### config.mk
export PLATFORM = ihp-sg13g2
export DESIGN_NAME = register_bank_mp
export DESIGN_NICKNAME = d
export VERILOG_FILES = /design/src/rtl/register_bank_mp.sv
export SDC_FILE = /design/constraint.sdc
export NUM_CORES = 2
export LEC_CHECK = 0
export BUFFER_PORTS_ARGS = -buffer_cell sg13g2_buf_4
export CORE_ASPECT_RATIO = 1.25
export CORE_MARGIN = 25
export CORE_UTILIZATION = 45
export CTS_CLUSTER_SIZE = 8
export DETAILED_ROUTE_END_ITERATION = 12
export SLEW_MARGIN = 10
export SYNTH_ARGS = -nofsm -noshare
export SYNTH_HDL_FRONTEND = slang
export SYNTH_SLANG_ARGS = --single-unit
### constraint.sdc
create_clock -name clk -period 4.87 [get_ports clk]
set_input_delay 0.974 -clock clk [delete_from_list [all_inputs] [get_ports clk]]
set_output_delay 0.974 -clock clk [all_outputs]
set_load 0.01 [all_outputs]
### src/rtl/register_bank_mp.sv
// Multi-port ARM register bank: NRD combinational reads, NWR prioritised writes,
// dedicated PC with load/increment and a CPSR with per-flag masked update.
module register_bank_mp #(
  parameter int N         = 32,
  parameter int NREGS     = 16,
  parameter int NRD       = 4,
  parameter int NWR       = 2,
  parameter int PC_IDX    = 15,
  parameter int PC_RD_OFS = 8,
  parameter int PC_STEP   = 4,
  parameter int RESET_PC  = 0,
  localparam int AW       = $clog2(NREGS)
) (
  input  logic              clk,
  input  logic              rst,
  input  logic [NRD*AW-1:0] rd_addr,
  output logic [NRD*N-1:0]  rd_data,
  input  logic [NWR-1:0]    wr_en,
  input  logic [NWR*AW-1:0] wr_addr,
  input  logic [NWR*N-1:0]  wr_data,
  output logic [N-1:0]      pc,
  input  logic [N-1:0]      pc_update,
  input  logic              pc_write,
  input  logic              pc_inc,
  output logic [N-1:0]      cspr,
  input  logic [N-1:0]      cspr_update,
  input  logic              cspr_write,
  input  logic [3:0]        cspr_mask
);

  localparam logic [AW-1:0] PC_A  = AW'(PC_IDX);
  localparam logic [N-1:0]  OFS   = N'(PC_RD_OFS);
  localparam logic [N-1:0]  STEP  = N'(PC_STEP);
  localparam logic [N-1:0]  PC_RV = N'(RESET_PC);

  logic [N-1:0] regs [NREGS];
  logic [N-1:0] pc_next;
  logic [N-1:0] cspr_next;

  // Later loop iterations override earlier ones: highest port index wins.
  always_comb begin
    pc_next = pc;
    if (pc_inc) pc_next = pc + STEP;
    for (int j = 0; j < NWR; j++) begin
      if (wr_en[j] && wr_addr[j*AW +: AW] == PC_A)
        pc_next = wr_data[j*N +: N];
    end
    if (pc_write) pc_next = pc_update;
  end

  always_comb begin
    cspr_next = cspr;
    if (cspr_write) begin
      for (int i = 0; i < 4; i++) begin
        if (cspr_mask[i]) cspr_next[N-4+i] = cspr_update[N-4+i];
      end
      if (&cspr_mask) cspr_next[N-5:0] = cspr_update[N-5:0];
    end
  end

  always_ff @(posedge clk) begin
    if (rst) begin
      for (int i = 0; i < NREGS; i++) regs[i] <= '0;
      pc   <= PC_RV;
      cspr <= '0;
    end else begin
      for (int j = 0; j < NWR; j++) begin
        if (wr_en[j] && wr_addr[j*AW +: AW] != PC_A)
          regs[wr_addr[j*AW +: AW]] <= wr_data[j*N +: N];
      end
      pc   <= pc_next;
      cspr <= cspr_next;
    end
  end

  for (genvar k = 0; k < NRD; k++) begin : g_rd
    logic [AW-1:0] a;
    logic [N-1:0]  v;
    assign a = rd_addr[k*AW +: AW];
    always_comb begin
      v = regs[a];
      for (int j = 0; j < NWR; j++) begin
        if (wr_en[j] && wr_addr[j*AW +: AW] == a)
          v = wr_data[j*N +: N];
      end
      if (a == PC_A) v = pc + OFS;
    end
    assign rd_data[k*N +: N] = v;
  end

endmodule

# Word level (Yosys, flattened, before mapping)

Memory sizes are Yosys's and may differ from the RTL's.
Index checks and enable logic that the tools add are counted.

Register bits after elaboration: 64
Bits in writable memories: 512
Input port bits: 163
Memories: 1

Memories:

| name | words | bits a word | read ports | clocked after Yosys merged registers in | write ports | line | RTL |
|---|---|---|---|---|---|---|---|
| regs | 16    | 32          | 4          | 0                                       | 16          | 36   | `logic [N-1:0] regs [NREGS];` |

$add $sub $neg: 2
Equal/unequal tests: 16
Mux-type cells: 30
Reductions and logical operators: 20

Operators with widths:

| cell                                          | count |
|---|---|
| two-way mux 32 bit                            | 18 |
| OR reduction 32 bit                           | 2 |
| adder 32 x 3 -> 32 bit, second input constant | 1 |
| adder 32 x 4 -> 32 bit, second input constant | 1 |
| equality test 4 bit                           | 8 |
| equality test 4 bit, second input constant    | 6 |
| logical AND 1 bit                             | 12 |
| two-way mux 1 bit                             | 10 |
| two-way mux 4 bit                             | 2 |
| inequality test 4 bit, second input constant  | 2 |
| AND reduction 2 bit                           | 4 |
| AND reduction 5 bit                           | 1 |
| nonzero test 4 bit                            | 1 |

# Longest topological paths before layout

Word-level depth: 7
Gate-level depth with buffers: 12

# Worst setup path after synthesis

No wires, ideal clock.

Kind: input-to-output
From: input port rd_addr[2]
To: output port rd_data[6]
Arrival: 2.162 ns
Required time: 3.896 ns
Path slack: 1.734 ns
Cell stages on the path: 8
Buffers on the path: 4
Path through: buf_4 > buf_4 > buf_4 > buf_2 > mux4_1 > mux4_1 > nand2b_1 > o21ai_1

Cells in the longest elaborated chain, start to end: 5
Elaborated cells on any way between the ends: 9

Ends and longest elaborated chain:

| what                                                              | line | RTL |
|---|---|---|
| start: declaration                                                | 16   | `input logic [NRD*AW-1:0] rd_addr,` |
| branches (longest 4 deep; another with memory read (16 x 32 bit)) | -    |  |
| two-way mux 32 bit *                                              | 86   | `if (a == PC_A) v = pc + OFS;` |
| end: declaration                                                  | 17   | `output logic [NRD*N-1:0] rd_data,` |

Mark *: on every way between the ends.

# Worst setup path after layout

From: input port rd_addr[11]
To: output port rd_data[81]

The elaborated chain is that of the path after synthesis.

==> metrics.txt <==
status complete, but fails checks; failing checks fanout limit; final antenna diode count 0; clk slew on worst S/H paths 0.02 ns; pin count of the biggest net entering global routing 17; share of cells above drive strength 1 7.239%; post-DP HPWL 261.3 mm; maximum buffer depth of the clock tree 3; Yosys warnings 1; Iter 0 DRT Violations 6384; CP Max Fanout 8; critical path arrival 3.30 ns; post-route ant nets 0; # port buffers 354; most used cell, CP buf_1; TNS Setup 0 ns; worst-skew pair later-pin latency 0.37 ns; drc violations 0; Slew headroom 53.11%; Final WS setup 0.5911 ns; crit path kind in -> out; routed vias/inst 7.397; fin crit period 4.279 ns; wl on Metal2 135.6 mm; Layout fillers 11590; register area share after synthesis 29.26%; cell count after synthesis 6414; H-tree levels 4; Initial Util 45.44%; RSZ-0062 raised after global routing false; critical path's largest stage delay 0.44 ns; CTS root buffer buf_16; Tap Count 0; DIE WIDTH 452.4 µm; Max rail drop VDD 0.01326 V; via count 53850; die footprint 0.2502 mm²; drt first pass iters 5; Final Hold Viols 0; GPL Wtd Cong 0.6822; clock skew 0.005546 ns; total CTS buffers 85; Netlist cell types 35; Congestion Overflow GR 0; cts hold-fix bufs 0; Final Setup Violations 0; syn_area_per_cell 14.20 µm²; worst hold path type reg -> reg; nets 7433; max-fanout violation count 1; Slew Viols, Final 0; Wirelength per Cell 43.92 µm; layout overhead on the synthesized area 12.34%; TritonCTS Sinks 544; post-CTS sizing 0; CTS tree done; vias in the first global route 48450; Leak 6616 nW; pre-CTS worst setup slack 0.6342 ns; Power Dens Cells 124.5 mW/mm²; Worst Setup Start Kind primary input; setup bufs post-CTS 0; antenna violations before repair 0; CP endpoint kind output pin; Die Y-Extent 553 µm; Yosys reg bits 544; Mapped Area 0.09108 mm²; Worst Tran Pin Value 1.176 ns; fmax 233.7 MHz; first-pass GRT wire length 438.5 mm; final period utilization 87.86%; maxcap violations 0; Core ar. 0.2005 mm²; CP Cell Sequence buf_4 -> buf_1 -> buf_1 -> buf_1 -> and4_1 -> buf_1 -> buf_1 -> a21oi_1 -> o21ai_1 -> a22oi_1 -> buf_4; Metal4 Wirelength 40.95 mm; critical path's slowest cell buf_1; Placement Rows 132; Ports 355; GR Util All Layers 16.01%; Critical Path RT 3.90 ns; DR WL Metal3 141.2 mm; final wirelength 319.8 mm; Hold WS 0.2986 ns
[report_power, final]
group          total, W  internal, W  switching [W]
clock network   0.00448      0.00289        0.00158
logic           0.00193     0.000872        0.00106
registers       0.00633      0.00621       0.000116
total            0.0127      0.00997        0.00276
[final cells by class]
type / count / area [µm²] / share of cell area, %
clock buffer: 97 / 4400 / 4.300
inverter: 604 / 3288 / 3.213
multi-input combinational: 4167 / 51670 / 50.50
sequential: 544 / 26650 / 26.05
tie: 544 / 3948 / 3.859
timing repair buffer: 1324 / 12360 / 12.08
[cell usage in the layout, fill, tap and decap left out, types with 51 or more instances in the layout]
cell type / instances
nor3_1: 539
a21oi_1: 718
buf_2: 62
o21ai_1: 805
buf_4: 357
tiehi: 544
a22oi_1: 166
inv_1: 604
buf_16: 97
a221oi_1: 85
buf_1: 902
dfrbpq_1: 544
mux4_1: 435
nor2_1: 127
a21o_1: 60
mux2_1: 134
nand3_1: 51
nand2_1: 777
[sequential cells by signal, indices dropped and copies added, names as in the netlist]
name	count
regs	480
pc	32
cspr	32
[logic make-up (layout without fill, tap and decap cells)]
kind of cell	after synthesis	in the layout	share of synthesized area (%)
AO/OA/AOI/OAI	1834	1834	19.34
buffers and inverters	1702	2025	14.00
AND/OR/NAND/NOR	1688	1688	15.31
multiplexers	569	569	20.87
flip-flops	544	544	29.26
XOR/XNOR	76	76	1.211
other	1	544	0.007969
[final timing paths]
check | from | end | slack (ns) | cells past startpoint
min | cspr[2]$_SDFFE_PP0P_ | cspr[2]$_SDFFE_PP0P_ | 0.30 | 2
max | rd_addr[11] | rd_data[81] | 0.59 | 11
min reg2reg | cspr[2]$_SDFFE_PP0P_ | cspr[2]$_SDFFE_PP0P_ | 0.30 | 2
max reg2reg | pc[3]$_SDFFE_PP0P_ | pc[27]$_SDFFE_PP0P_ | 2.51 | 8
[routing by layer]
layer   vias up  part of all wire, %  GRT usage (%)
Metal4      159                   13          3.091
Metal5        -                 0.62         0.1592
Metal3     4084                   44          25.08
Metal2    25380                   42          37.05
Metal1    24230                    -              -
[synth_stat cells]
cell        n  share of area (%)
a21o_1     60               0.84
a21oi_1   718                7.2
a221oi_1   85                1.4
a22oi_1   166                2.0
and2_1     35               0.35
and3_1      5              0.070
and3_2      1              0.014
and4_1     15               0.24
buf_1     672                5.4
buf_2     318                3.2
buf_4      93                1.5
buf_8      15               0.39
dfrbpq_1  544                 29
inv_1     604                3.6
mux2_1    134                2.7
mux4_1    435                 18
nand2_1   777                6.2
nand2_2     1              0.012
nand2b_1   43               0.43
nand3_1    51               0.51
nand3b_1    6              0.084
nand4_1    24               0.29
nor2_1    127                1.0
nor2b_1    27               0.27
nor3_1    539                5.4
nor3_2      3              0.054
nor4_1     12               0.14
nor4_2      3              0.072
o21ai_1   805                8.0
or2_1      15               0.15
or3_1       2              0.028
or4_1       2              0.032
tiehi       1             0.0080
xnor2_1    44               0.70
xor2_1     32               0.51
[critical path: cells and delay by family]
family	cells	cell delay, ns
AND/OR/NAND/NOR	1	0.41
AO/OA/AOI/OAI	3	0.26
buffers and inverters	7	1.65
[through the flow]
| stage | instances | instance area, µm² | total power [W] | util (%) |
|---|---|---|---|---|
| after floorplan | 6957 | 95020 | 0.007556 | - |
| after global placement | 7183 | 97920 | 0.008220 | 48.85 |
| after detailed placement | 7183 | 97920 | 0.008236 | 48.85 |
| after CTS | 7280 | 102300 | 0.01264 | 51.04 |
| after global routing | 7280 | 102300 | 0.01297 | 51.04 |
| final | 7280 | 102300 | 0.01274 | 51.04 |
Power figures use the tool's default switching activity.
